<file path="config.mk">
export PLATFORM = ihp-sg13g2
export DESIGN_NAME = forward_hazard_unit_flat
export DESIGN_NICKNAME = d
export VERILOG_FILES = /design/src/rtl/forward_hazard_unit_if.sv /design/src/rtl/forward_hazard_unit.sv /design/src/flat_wrapper.sv
export SDC_FILE = /design/constraint.sdc
export NUM_CORES = 1
export LEC_CHECK = 0
export BUFFER_PORTS_ARGS = -buffer_cell sg13g2_buf_4
export CAP_MARGIN = 30
export CORE_UTILIZATION = 48
export DETAILED_ROUTE_END_ITERATION = 12
export PLACE_DENSITY_LB_ADDON = 0.3
export SETUP_SLACK_MARGIN = 0.1
export SYNTH_ARGS = -nofsm -noshare
export SYNTH_HDL_FRONTEND = slang
export SYNTH_SLANG_ARGS = --single-unit
export TNS_END_PERCENT = 5
</file>
<file path="constraint.sdc">
create_clock -name Clk -period 1.1 [get_ports Clk]
set_input_delay 0.055 -clock Clk [delete_from_list [all_inputs] [get_ports Clk]]
set_output_delay 0.055 -clock Clk [all_outputs]
set_load 0.03 [all_outputs]
</file>
<file path="src/rtl/forward_hazard_unit_if.sv">
// ---------------------------------------------------------------------------
// forward_hazard_unit_if
//   Bundle of pipeline-side signals exchanged with the forwarding/hazard unit.
//   master : pipeline side. It drives the register addresses and control bits
//            and receives the bypass selects and stall/flush controls.
//   slave  : forwarding/hazard unit side.
//   Ports (slave view):
//     in  Rs_ID, Rt_ID, UsesRt_ID                   ID-stage sources
//     in  Rs_EX, Rt_EX                              EX-stage sources
//     in  RegWrite_EX, MemRead_EX, WriteRegAddress_EX
//     in  RegWrite_MEM, MemRead_MEM, WriteRegAddress_MEM
//     in  MemReq_MEM, MemReady_MEM                  data-memory handshake
//     in  RegWrite_WB, WriteRegAddress_WB
//     out ReadData1Sel_ID, ReadData2Sel_ID          0=regfile, 1=WB data
//     out ReadData1Sel_EX, ReadData2Sel_EX          0=ID/EX, 1=MEM, 2=WB
//     out Stall_Front, Stall_Back, Flush_EX, Bubble_WB
//     out StallCycles, MemTimeout
// ---------------------------------------------------------------------------
interface forward_hazard_unit_if #(
    parameter int ADDR_W = 5,
    parameter int CNT_W  = 16
);
    logic [ADDR_W-1:0] Rs_ID;
    logic [ADDR_W-1:0] Rt_ID;
    logic              UsesRt_ID;
    logic [ADDR_W-1:0] Rs_EX;
    logic [ADDR_W-1:0] Rt_EX;
    logic              RegWrite_EX;
    logic              MemRead_EX;
    logic [ADDR_W-1:0] WriteRegAddress_EX;
    logic              RegWrite_MEM;
    logic              MemRead_MEM;
    logic [ADDR_W-1:0] WriteRegAddress_MEM;
    logic              MemReq_MEM;
    logic              MemReady_MEM;
    logic              RegWrite_WB;
    logic [ADDR_W-1:0] WriteRegAddress_WB;

    logic              ReadData1Sel_ID;
    logic              ReadData2Sel_ID;
    logic [1:0]        ReadData1Sel_EX;
    logic [1:0]        ReadData2Sel_EX;
    logic              Stall_Front;
    logic              Stall_Back;
    logic              Flush_EX;
    logic              Bubble_WB;
    logic [CNT_W-1:0]  StallCycles;
    logic              MemTimeout;

    modport master (
        output Rs_ID, Rt_ID, UsesRt_ID, Rs_EX, Rt_EX,
               RegWrite_EX, MemRead_EX, WriteRegAddress_EX,
               RegWrite_MEM, MemRead_MEM, WriteRegAddress_MEM,
               MemReq_MEM, MemReady_MEM, RegWrite_WB, WriteRegAddress_WB,
        input  ReadData1Sel_ID, ReadData2Sel_ID, ReadData1Sel_EX, ReadData2Sel_EX,
               Stall_Front, Stall_Back, Flush_EX, Bubble_WB, StallCycles, MemTimeout
    );

    modport slave (
        input  Rs_ID, Rt_ID, UsesRt_ID, Rs_EX, Rt_EX,
               RegWrite_EX, MemRead_EX, WriteRegAddress_EX,
               RegWrite_MEM, MemRead_MEM, WriteRegAddress_MEM,
               MemReq_MEM, MemReady_MEM, RegWrite_WB, WriteRegAddress_WB,
        output ReadData1Sel_ID, ReadData2Sel_ID, ReadData1Sel_EX, ReadData2Sel_EX,
               Stall_Front, Stall_Back, Flush_EX, Bubble_WB, StallCycles, MemTimeout
    );
endinterface

</file>
<file path="src/rtl/forward_hazard_unit.sv">
// ---------------------------------------------------------------------------
// forward_hazard_unit
//   Forwarding and hazard control for a 5-stage MIPS pipeline.
//   - ID/EX operand bypass selects, with optional register-0 suppression.
//   - Load-use detection that inserts LOAD_USE_BUBBLES bubbles (1..3).
//   - Whole-pipeline freeze while data memory is not ready.
//   - Saturating stall-cycle counter and sticky memory-timeout flag.
//   Ports:
//     Clk    in  clock, rising edge
//     Reset  in  synchronous, active-high reset
//     hz     forward_hazard_unit_if.slave (ADDR_W/CNT_W must match this module)
// ---------------------------------------------------------------------------
module forward_hazard_unit #(
    parameter int ADDR_W           = 5,
    parameter int LOAD_USE_BUBBLES = 1,
    parameter int ZERO_REG_EN      = 1,
    parameter int MEM_TIMEOUT      = 64,
    parameter int CNT_W            = 16
) (
    input logic                  Clk,
    input logic                  Reset,
    forward_hazard_unit_if.slave hz
);
    localparam int              TO_W         = $clog2(MEM_TIMEOUT + 1);
    localparam logic [1:0]      BUBBLES_LEFT = 2'(LOAD_USE_BUBBLES - 1);
    localparam logic [TO_W-1:0] TO_LAST      = TO_W'(MEM_TIMEOUT - 1);
    localparam logic [TO_W-1:0] TO_SAT       = TO_W'(MEM_TIMEOUT);

    typedef enum logic {RUN, BUBBLE} hazState_t;

    hazState_t         state;
    logic [1:0]        remaining;      // bubbles still owed after the current one
    logic [CNT_W-1:0]  stallCycles;
    logic [TO_W-1:0]   memStallRun;    // consecutive memory-stall cycles, saturating
    logic              memTimeout;

    logic              memStall;
    logic              loadUse;
    logic              flush;
    logic              stallFront;
    logic              stallBack;
    logic              bubbleWb;
    logic [1:0]        sel1Ex;
    logic [1:0]        sel2Ex;
    logic              sel1Id;
    logic              sel2Id;

    function automatic logic isMatch(input logic [ADDR_W-1:0] a,
                                     input logic [ADDR_W-1:0] w,
                                     input logic              we);
        return we && (a == w) && !((ZERO_REG_EN != 0) && (a == '0));
    endfunction

    always_comb begin
        // NOTE: every signal gets a default before any condition, so no path
        // leaves it unassigned and no latch is inferred.
        sel1Ex     = 2'd0;
        sel2Ex     = 2'd0;
        sel1Id     = 1'b0;
        sel2Id     = 1'b0;
        flush      = 1'b0;
        stallFront = 1'b0;
        stallBack  = 1'b0;
        bubbleWb   = 1'b0;

        memStall = hz.MemReq_MEM & ~hz.MemReady_MEM;
        loadUse  = hz.MemRead_EX &
                   (isMatch(hz.Rs_ID, hz.WriteRegAddress_EX, hz.RegWrite_EX) |
                    (hz.UsesRt_ID & isMatch(hz.Rt_ID, hz.WriteRegAddress_EX, hz.RegWrite_EX)));

        if (!Reset) begin
            // A load sitting in MEM has no result yet, so it never wins the
            // MEM bypass; the selection falls through to WB or the latch.
            if (isMatch(hz.Rs_EX, hz.WriteRegAddress_MEM, hz.RegWrite_MEM) && !hz.MemRead_MEM)
                sel1Ex = 2'd1;
            else if (isMatch(hz.Rs_EX, hz.WriteRegAddress_WB, hz.RegWrite_WB))
                sel1Ex = 2'd2;

            if (isMatch(hz.Rt_EX, hz.WriteRegAddress_MEM, hz.RegWrite_MEM) && !hz.MemRead_MEM)
                sel2Ex = 2'd1;
            else if (isMatch(hz.Rt_EX, hz.WriteRegAddress_WB, hz.RegWrite_WB))
                sel2Ex = 2'd2;

            sel1Id = isMatch(hz.Rs_ID, hz.WriteRegAddress_WB, hz.RegWrite_WB);
            sel2Id = isMatch(hz.Rt_ID, hz.WriteRegAddress_WB, hz.RegWrite_WB);

            // Memory freeze outranks bubble insertion; in BUBBLE the pending
            // hazard is already being served, so LoadUse is not consulted.
            flush      = !memStall && ((state == BUBBLE) || loadUse);
            stallBack  = memStall;
            bubbleWb   = memStall;
            stallFront = memStall | flush;
        end
    end

    always_ff @(posedge Clk) begin
        // NOTE: registers use non-blocking assignments so every flop samples
        // the pre-edge values and the block order does not matter.
        if (Reset) begin
            state       <= RUN;
            remaining   <= 2'd0;
            stallCycles <= '0;
            memStallRun <= '0;
            memTimeout  <= 1'b0;
        end else begin
            case (state)
                RUN: begin
                    if (!memStall && loadUse && (LOAD_USE_BUBBLES > 1)) begin
                        state     <= BUBBLE;
                        remaining <= BUBBLES_LEFT;
                    end
                end
                BUBBLE: begin
                    if (!memStall) begin
                        remaining <= remaining - 2'd1;
                        if (remaining == 2'd1)
                            state <= RUN;
                    end
                end
                default: state <= RUN;
            endcase

            if ((stallFront || stallBack) && (stallCycles != '1))
                stallCycles <= stallCycles + 1'b1;

            if (memStall) begin
                if (memStallRun != TO_SAT)
                    memStallRun <= memStallRun + 1'b1;
                if (memStallRun == TO_LAST)
                    memTimeout <= 1'b1;
            end else begin
                memStallRun <= '0;
            end
        end
    end

    assign hz.ReadData1Sel_EX = sel1Ex;
    assign hz.ReadData2Sel_EX = sel2Ex;
    assign hz.ReadData1Sel_ID = sel1Id;
    assign hz.ReadData2Sel_ID = sel2Id;
    assign hz.Flush_EX        = flush;
    assign hz.Stall_Front     = stallFront;
    assign hz.Stall_Back      = stallBack;
    assign hz.Bubble_WB       = bubbleWb;
    assign hz.StallCycles     = stallCycles;
    assign hz.MemTimeout      = memTimeout;
endmodule

</file>
<file path="src/flat_wrapper.sv">
// flat-port wrapper written by rule: the top's interface ports become plain ports
module forward_hazard_unit_flat 
#(
    parameter int ADDR_W           = 5,
    parameter int LOAD_USE_BUBBLES = 1,
    parameter int ZERO_REG_EN      = 1,
    parameter int MEM_TIMEOUT      = 64,
    parameter int CNT_W            = 16
)
  (Clk, Reset, hz_Rs_ID, hz_Rt_ID, hz_UsesRt_ID, hz_Rs_EX, hz_Rt_EX, hz_RegWrite_EX, hz_MemRead_EX, hz_WriteRegAddress_EX, hz_RegWrite_MEM, hz_MemRead_MEM, hz_WriteRegAddress_MEM, hz_MemReq_MEM, hz_MemReady_MEM, hz_RegWrite_WB, hz_WriteRegAddress_WB, hz_ReadData1Sel_ID, hz_ReadData2Sel_ID, hz_ReadData1Sel_EX, hz_ReadData2Sel_EX, hz_Stall_Front, hz_Stall_Back, hz_Flush_EX, hz_Bubble_WB, hz_StallCycles, hz_MemTimeout);
  forward_hazard_unit_if #(.ADDR_W(ADDR_W), .CNT_W(CNT_W)) hz_i ();
  input logic Clk;
  input logic Reset;
  input wire logic [$bits(hz_i.Rs_ID)-1:0] hz_Rs_ID;
  input wire logic [$bits(hz_i.Rt_ID)-1:0] hz_Rt_ID;
  input wire logic [$bits(hz_i.UsesRt_ID)-1:0] hz_UsesRt_ID;
  input wire logic [$bits(hz_i.Rs_EX)-1:0] hz_Rs_EX;
  input wire logic [$bits(hz_i.Rt_EX)-1:0] hz_Rt_EX;
  input wire logic [$bits(hz_i.RegWrite_EX)-1:0] hz_RegWrite_EX;
  input wire logic [$bits(hz_i.MemRead_EX)-1:0] hz_MemRead_EX;
  input wire logic [$bits(hz_i.WriteRegAddress_EX)-1:0] hz_WriteRegAddress_EX;
  input wire logic [$bits(hz_i.RegWrite_MEM)-1:0] hz_RegWrite_MEM;
  input wire logic [$bits(hz_i.MemRead_MEM)-1:0] hz_MemRead_MEM;
  input wire logic [$bits(hz_i.WriteRegAddress_MEM)-1:0] hz_WriteRegAddress_MEM;
  input wire logic [$bits(hz_i.MemReq_MEM)-1:0] hz_MemReq_MEM;
  input wire logic [$bits(hz_i.MemReady_MEM)-1:0] hz_MemReady_MEM;
  input wire logic [$bits(hz_i.RegWrite_WB)-1:0] hz_RegWrite_WB;
  input wire logic [$bits(hz_i.WriteRegAddress_WB)-1:0] hz_WriteRegAddress_WB;
  output wire logic [$bits(hz_i.ReadData1Sel_ID)-1:0] hz_ReadData1Sel_ID;
  output wire logic [$bits(hz_i.ReadData2Sel_ID)-1:0] hz_ReadData2Sel_ID;
  output wire logic [$bits(hz_i.ReadData1Sel_EX)-1:0] hz_ReadData1Sel_EX;
  output wire logic [$bits(hz_i.ReadData2Sel_EX)-1:0] hz_ReadData2Sel_EX;
  output wire logic [$bits(hz_i.Stall_Front)-1:0] hz_Stall_Front;
  output wire logic [$bits(hz_i.Stall_Back)-1:0] hz_Stall_Back;
  output wire logic [$bits(hz_i.Flush_EX)-1:0] hz_Flush_EX;
  output wire logic [$bits(hz_i.Bubble_WB)-1:0] hz_Bubble_WB;
  output wire logic [$bits(hz_i.StallCycles)-1:0] hz_StallCycles;
  output wire logic [$bits(hz_i.MemTimeout)-1:0] hz_MemTimeout;
  assign hz_i.Rs_ID = hz_Rs_ID;
  assign hz_i.Rt_ID = hz_Rt_ID;
  assign hz_i.UsesRt_ID = hz_UsesRt_ID;
  assign hz_i.Rs_EX = hz_Rs_EX;
  assign hz_i.Rt_EX = hz_Rt_EX;
  assign hz_i.RegWrite_EX = hz_RegWrite_EX;
  assign hz_i.MemRead_EX = hz_MemRead_EX;
  assign hz_i.WriteRegAddress_EX = hz_WriteRegAddress_EX;
  assign hz_i.RegWrite_MEM = hz_RegWrite_MEM;
  assign hz_i.MemRead_MEM = hz_MemRead_MEM;
  assign hz_i.WriteRegAddress_MEM = hz_WriteRegAddress_MEM;
  assign hz_i.MemReq_MEM = hz_MemReq_MEM;
  assign hz_i.MemReady_MEM = hz_MemReady_MEM;
  assign hz_i.RegWrite_WB = hz_RegWrite_WB;
  assign hz_i.WriteRegAddress_WB = hz_WriteRegAddress_WB;
  assign hz_ReadData1Sel_ID = hz_i.ReadData1Sel_ID;
  assign hz_ReadData2Sel_ID = hz_i.ReadData2Sel_ID;
  assign hz_ReadData1Sel_EX = hz_i.ReadData1Sel_EX;
  assign hz_ReadData2Sel_EX = hz_i.ReadData2Sel_EX;
  assign hz_Stall_Front = hz_i.Stall_Front;
  assign hz_Stall_Back = hz_i.Stall_Back;
  assign hz_Flush_EX = hz_i.Flush_EX;
  assign hz_Bubble_WB = hz_i.Bubble_WB;
  assign hz_StallCycles = hz_i.StallCycles;
  assign hz_MemTimeout = hz_i.MemTimeout;
  forward_hazard_unit #(.ADDR_W(ADDR_W), .LOAD_USE_BUBBLES(LOAD_USE_BUBBLES), .ZERO_REG_EN(ZERO_REG_EN), .MEM_TIMEOUT(MEM_TIMEOUT), .CNT_W(CNT_W)) u_core (.Clk(Clk), .Reset(Reset), .hz(hz_i));
endmodule
</file>
* Word-level counts from Yosys, hierarchy flattened
Index checks and enable logic that the tools add are counted.
** Word-level totals
- Output and inout port bits :: 27
- Flip-flop bits (word level) :: 27
- Word-level logic and storage cells :: 77
- Input bits :: 45
** Operators by class
- Reductions and logical operators :: 36
- Equal/unequal tests :: 12
- Multiplexer cells :: 13
- Bitwise operators :: 8
- Add/sub/neg operators :: 3
** Operators by type and width (number)
- == test 5 bit :: 8
- logical AND 1 bit :: 20
- logical NOT 5 bit :: 4
- adder 16 x 1 -> 16 bit, second input constant :: 1
- != test 16 bit, second input constant :: 1
- two-way mux 2 bit :: 6
- adder 7 x 1 -> 7 bit, second input constant :: 1
- == test 7 x 6 -> 1 bit, second input constant :: 1
- two-way mux 1 bit :: 7
- != test 7 bit, second input constant :: 1
- logical NOT 1 bit :: 6
- AND reduction 2 bit :: 2
- OR reduction 2 bit :: 2
- bitwise AND 1 bit :: 3
- inverter 1 bit :: 3
- == test 2 x 1 -> 1 bit, second input constant :: 1
- logical OR 1 bit :: 2
- bitwise OR 1 bit :: 2
- subtractor 2 x 1 -> 2 bit, second input constant :: 1

* Logic depth before layout (Yosys ltp)
Gate-level depths: netlist of run 1.
- Depth after elaboration :: 12
- Gate-level depth with buffers :: 8
- Depth with buffers taken out :: 6

* Least setup slack after synthesis of run 1
OpenSTA, ideal clock, no wires.
- Kind :: flip-flop to flip-flop
- Start :: reg u_core.stallCycles[2], in the netlist u_core.hz.StallCycles[2]
- End :: reg u_core.stallCycles[13], in the netlist u_core.hz.StallCycles[13]
- Data required time :: 0.982 ns
- Cell stages (with the launch flop) :: 7
- Arrival time :: 1.118 ns
- Period minus slack after synthesis :: 1.236 ns
- Setup slack :: -0.136 ns
- Buffers on the path :: 0
- Setup time :: 0.118 ns
- Cells stage by stage :: dfrbpq_1 nand4_1 or2_1 or2_1 nor2_1 nand3_1 mux2_1
** On the way
- Longest elaborated chain between the ends :: 2
- Elaborated cells between the ends (all ways) :: 3
- Those cells by class :: 1 x add/sub; 1 x eq/ne; 1 x reduce/logical
** RTL lines
- from (decl) :: RTL line forward_hazard_unit.sv:33 : logic [CNT_W-1:0] stallCycles;
- from (signal assigned) :: RTL line forward_hazard_unit.sv:124 : stallCycles <= stallCycles + 1'b1;
- parallel branches: the longest is 2 deep, another holds adder 16 x 1 -> 16 bit
Parallel ways; which one is timed is not known.
A chain may end at the register's enable or synchronous reset.

* Final worst setup path of run 1
- Start :: reg u_core.stallCycles[2], in the netlist u_core.hz.StallCycles[2]
- End :: reg u_core.stallCycles[6], in the netlist u_core.hz.StallCycles[6]
The elaborated chain is that of the path after synthesis.

==> results.md, run 1 <==
- I/O Pins: 72
- Fmax: 826 MHz
- Levels on crit path: 8
- Vias in the first global route: 2009
- CTS root buf: buf_4
- Power per Cell Area: 387 nW/um2
- # nets final: 434
- Rows: 22
- Int Pwr: 0.00169 W
- Sequential share of power: 0.648
- Total Die Area: 14900 um2
- GRT Util Overall: 0.0759
- Tapcells: 0
- Routed wire length: 8240 um
- Worst hold-check path type: input pin to register
- Initial Util: 0.506
- Rel. slew slack: 0.915
- CP cell instances: nand4_1, buf_2, nor3_2, buf_1, and2_2, nor2_2, nand3_1, mux2_1
- Final setup fails: 16
- Mapped Area: 3640 um2
- Total CTS buffers: 5
- Synth warn: 1
- Core area: 7190 um2
- Worst setup EP type: register
- Clk pwr share: 0.200
- Part of the cycle the worst path needs: 1.10
- Remaining Overflow, GRT: 0
- Net switching power figure: 0.000368 W
- Antenna Cells: 0
- CP max-delay cell: dfrbpq_2
- Startpoint Class: register
- Leading area contributor after synthesis: dfrbpq_1
- Worst reg2reg path depth: 8
- Max-cap violations: 0
- CTS Sinks: 27
- CP max FO: 4
- Die Wd: 122 um
- Gate power share: 0.151
- Final hold vios: 0
- CP arrival: 1290 ps
- Setup slack at placement: -130 ps
- Via density: 5.11
- Dpl cells: 377
- Initial drt markers: 74
- Leak: 153 nW
- Remaining antenna violation count after routing: 0
- Most numerous cell in the Yosys netlist: xnor2_1
- RePlAce Congestion: 0.590
- Die height: 122 um
- Maximum clock path buffer count: 2
- #FFs+latches synth: 27
- Synth-to-layout area growth: 46.1%
- Post-route setup slack: -111 ps
- TritonRoute pass-1 iters: 4
- Ratio of cells with drive above 1 in the final layout: 0.292
- Hold path depth: 3
- First-pass GRT wire length: 12500 um
- CP Data Required Time: 1180 ps
- # H-tree levels: 2
- Fin crit period: 1210 ps
- CTS tree: done
- Max incr delay on CP: 200 ps
- Fin Clk Skew: 6.83 ps
- Peak supply drop: 9.32 mV
- Antenna violations before repair: 0
- Routed len/inst: 21.1 um
- Worst Path Buf+Inv: 2
- Final Power: 0.00206 W
- Worst skew pair latency: 200 ps
- CP Class: register to register
- Area share of the largest cell type after synthesis: 0.364
- Status: complete, but fails checks
- Synth area leaders: dfrbpq_1 (36%), xnor2_1 (12%), xor2_1 (5.2%)
- Port bufs: 71
- Fin cells: 390
- Synth top cells by count: xnor2_1 (30), dfrbpq_1 (27), nor2_1 (22)
- DRC viols: 0
- Worst-path clk slew: 50 ps
- Slew Limit Fails: 0
- Via count: 1992
- Syn avg cell area: 14.8 um2
- Crit path max-delay family: simple AND/OR/NAND/NOR gates
- Dpl hpwl: 6910 um
- Switching share of power: 0.179
- Post-synth top flop: dfrbpq_1
- Worst slew pin tran: 213 ps
- Seq/Total Area, Yosys: 0.364
- Pins over their fanout limit: 0
- Failing checks: setup timing
- Largest net degree at the start of global routing: 9
- Mapped Cells: 246
- RSZ-0062 raised after global routing: true
- Synth cell types: 29
[metal layers]
metal   wire length [um]  share of wire  track usage
Metal3              3570           0.43        0.122
Metal4               133          0.016     0.000640
Metal5                 2        0.00024            0
Metal2              4530           0.55        0.189
[tightest hold or removal path, stage by stage]
cell,delay (ps)
buf_4,80
buf_1,110
a21oi_1,40
[flip-flops by register name, indices dropped and copies added, names as in the netlist]
register,cells
u_core.state,1
u_core.hz.StallCycles,16
u_core.hz.MemTimeout,1
u_core.remaining,2
u_core.memStallRun,7
[stage by stage]
stage / hold slack, ps / setup TNS (ps) / area, um2 / util
finish: 125 / -1010 / 5310 / 0.740
global route: 125 / -2490 / 5310 / 0.740
CTS: 1.24 / -268 / 5220 / 0.727
detailed placement: 214 / -1660 / 5090 / 0.708
global placement: 214 / -1270 / 5090 / 0.708
floorplan: 220 / -309 / 3840 / -
[final timing paths]
| kind | startpoint | endpoint | slack, ps |
|---|---|---|---|
| worst min-delay path | Reset | u_core.hz.StallCycles[15] | 120 |
| worst min register to register | u_core.memStallRun[0] | u_core.memStallRun[0] | 290 |
| worst max-delay path | u_core.hz.StallCycles[2] | u_core.hz.StallCycles[6] | -110 |
| worst max register to register | u_core.hz.StallCycles[2] | u_core.hz.StallCycles[6] | -110 |
[logic make-up after synthesis]
family / Yosys count / synth area share
AOI/OAI and AO/OA: 34 / 0.0997
xor gates and xnor gates: 43 / 0.172
buffers and inverters: 28 / 0.0564
DFF: 27 / 0.364
muxes: 4 / 0.0200
other: 1 / 0.00200
and+or+nand+nor: 109 / 0.287
[layout make-up]
cell class | count | area, um2
Tie cell | 27 | 196
Timing Repair Buffer | 117 | 1390
Clock inverter | 1 | 5.44
Sequential cell | 27 | 1340
Multi-Input combinational cell | 190 | 2180
Inverter | 21 | 114
Clock buffer | 7 | 87.1
Fill cell | 342 | 1870
[power groups by stage]
stage                     registers, W  logic [W]  clock network [W]
after floorplan                0.00136   0.000139                  0
after global placement         0.00135   0.000297                  0
after detailed placement       0.00135   0.000303                  0
after CTS                      0.00133   0.000304           0.000428
after global routing           0.00133   0.000339           0.000463
final                          0.00133   0.000311           0.000412
[layout by cell type (no fill, tap or decap), types with 4 or more instances in the layout]
cell	count
a21o_1	11
nor2_2	5
dfrbpq_1	16
nand3_1	19
inv_1	22
o21ai_1	4
a21oi_1	13
xor2_1	13
nor2b_1	10
nor3_1	5
nor3_2	7
nor2_1	18
nand2_1	4
buf_2	6
dfrbpq_2	11
nand2b_1	6
mux2_1	4
xnor2_1	30
buf_4	75
nor4_1	9
buf_1	41
tiehi	27
nand4_1	10
[timing repair]
action                                  CTS  global route
hold buffers                              0             1
setup buffers                             1             3
hold endpoints to repair                  0             1
resized for setup                         6            12
endpoints found under the setup margin   18            20
pin swaps                                 5            15
Note: power is estimated with default switching activity, not from simulation.
==> run 2: changes to the inputs <==
CORE_UTILIZATION = 45   (was 48)
REMOVE_ABC_BUFFERS = 1   (was default)
TNS_END_PERCENT = 50   (was 5)
==> run 2 against run 1 <==
Against the previous run: the flow still finishes with violations (setup timing); worst hold slack got worse by 120 ps; sequential power about the same; sequential share of layout area decreased by 0.52 points; via count increased by 3.5%; global-route usage decreased by 0.11 points.
==> results.md, run 2 (synthesized netlist as in run 1, its figures left out) <==
- Routed len/inst: 21.4 um
- Wl on Metal2: 4650 um
- Metal2 Use GR: 0.199
- Total Die Area: 15600 um2
- CTS tree: done
- Via density: 5.27
- Power per Cell Area: 379 nW/um2
- Vias in the first global route: 2108
- Fin Clk Skew: 5.75 ps
- CP arrival: 1260 ps
- # H-tree levels: 2
- Rel. slew slack: 0.903
- Initial drt markers: 134
- CTS Sinks: 27
- Fin crit period: 1190 ps
- Final hold vios: 0
- Remaining Overflow, GRT: 0
- I/O Pins: 72
- TritonRoute pass-1 iters: 4
- TNS Setup: -501 ps
- Die height: 125 um
- Part of the cycle the worst path needs: 1.08
- Failing checks: setup timing
- Maximum clock path buffer count: 2
- Core area: 7760 um2
- Top Usage Layer GRT: Metal2
- First-pass GRT wire length: 13200 um
- Startpoint Class: register
- Pins over their fanout limit: 0
- CP max-delay cell: dfrbpq_1
- Worst hold-check path type: input pin to register
- Routed wire length: 8390 um
- Antenna Cells: 0
- Metal3 routed WL: 3570 um
- CP cell instances: nand4_1, or2_1, or2_2, nor4_2, nand3_1, a21oi_1
- CP max FO: 5
- Number of flip-flops under the largest register name: 16
- Post-route setup slack: -87.6 ps
- Rows: 23
- RePlAce Congestion: 0.585
- Peak supply drop: 4.25 mV
- Leak: 182 nW
- Worst slew pin tran: 244 ps
- Metal4 GRT Util: 0.00244
- Most frequent cells in the layout: buf_4 (74), buf_1 (44), xnor2_1 (30)
- Status: complete, but fails checks
- Synth-to-layout area growth: 47.1%
- Die Wd: 125 um
- Final Power: 0.00203 W
- Via count: 2062
- Most common cell after layout, fill and taps aside: buf_4
- Slew Limit Fails: 0
- Final setup fails: 11
- Ratio of cells with drive above 1 in the final layout: 0.269
- Remaining antenna violation count after routing: 0
- WHS: 8.96 ps
- CP Class: register to register
- CP Data Required Time: 1170 ps
- WL Metal4: 165 um
- Initial Util: 0.469
- Largest net degree at the start of global routing: 9
- GRT Util Overall: 0.0748
- Worst skew pair latency: 200 ps
- Max incr delay on CP: 200 ps
- Max-cap violations: 0
- Antenna violations before repair: 0
- Worst setup EP type: register
- Total CTS buffers: 5
- Dpl hpwl: 6960 um
- RSZ-0062 raised after global routing: true
- # nets final: 437
- CTS root buf: buf_4
- Tapcells: 0
- GRT Metal3 Usage: 0.110
- Worst-path clk slew: 50 ps
- Fmax: 842 MHz
- DRC viols: 0
- Port bufs: 71
- FILL cells: 412
[run 2: path summary, 6_finish.rpt]
check	depth (start not counted)	from	slack [ps]	end
worst max-delay path	6	u_core.hz.StallCycles[3]	-90	u_core.hz.StallCycles[10]
worst min-delay path	2	Reset	9	u_core.hz.StallCycles[3]
worst max register to register	6	u_core.hz.StallCycles[3]	-90	u_core.hz.StallCycles[10]
worst min register to register	2	u_core.hz.MemTimeout	310	u_core.hz.MemTimeout
[run 2: area by class of cell]
class	instances	area, um2	area share
Multi-Input combinational cell	190	2190	0.409
Timing Repair Buffer	120	1450	0.271
Sequential cell	27	1320	0.247
Tie cell	27	196	0.0366
Inverter	21	114	0.0214
Clock buffer	5	72.6	0.0136
Clock inverter	1	5.44	0.00102
[run 2: critical path: cells and delay by family, from the launching register on]
family,cells,cell delay [ps]
DFF,1,200
AOI/OAI and AO/OA,1,90
and+or+nand+nor,5,770
[run 2: metrics by stage]
stage	setup WS [ps]	instance area [um2]	utilization	cells
3_5_place_dp	-117	5100	0.657	381
2_1_floorplan	-401	3740	-	265
6_report	-87.6	5350	0.690	391
5_1_grt	-166	5350	0.690	391
3_3_place_gp	-90.9	5100	0.657	381
4_1_cts	-57.7	5260	0.678	390
[run 2: timing repair]
item                       4_1_cts  5_1_grt
gates cloned                     0        0
gates resized for setup         13       11
setup endpoints to repair       19       21
hold buffers                     0        0
pin swaps                       23       21
setup buffers                    3        1
[run 2: routing by layer]
layer	share of wire	up-vias
Metal5	0	-
Metal4	0.020	0
Metal2	0.55	888
Metal3	0.43	42
Metal1	-	1132
[run 2: where the power goes]
| group | internal, W | switching [W] |
|---|---|---|
| clock network | 0.000171 | 0.000206 |
| registers | 0.00133 | 0.00000266 |
| logic | 0.000174 | 0.000149 |
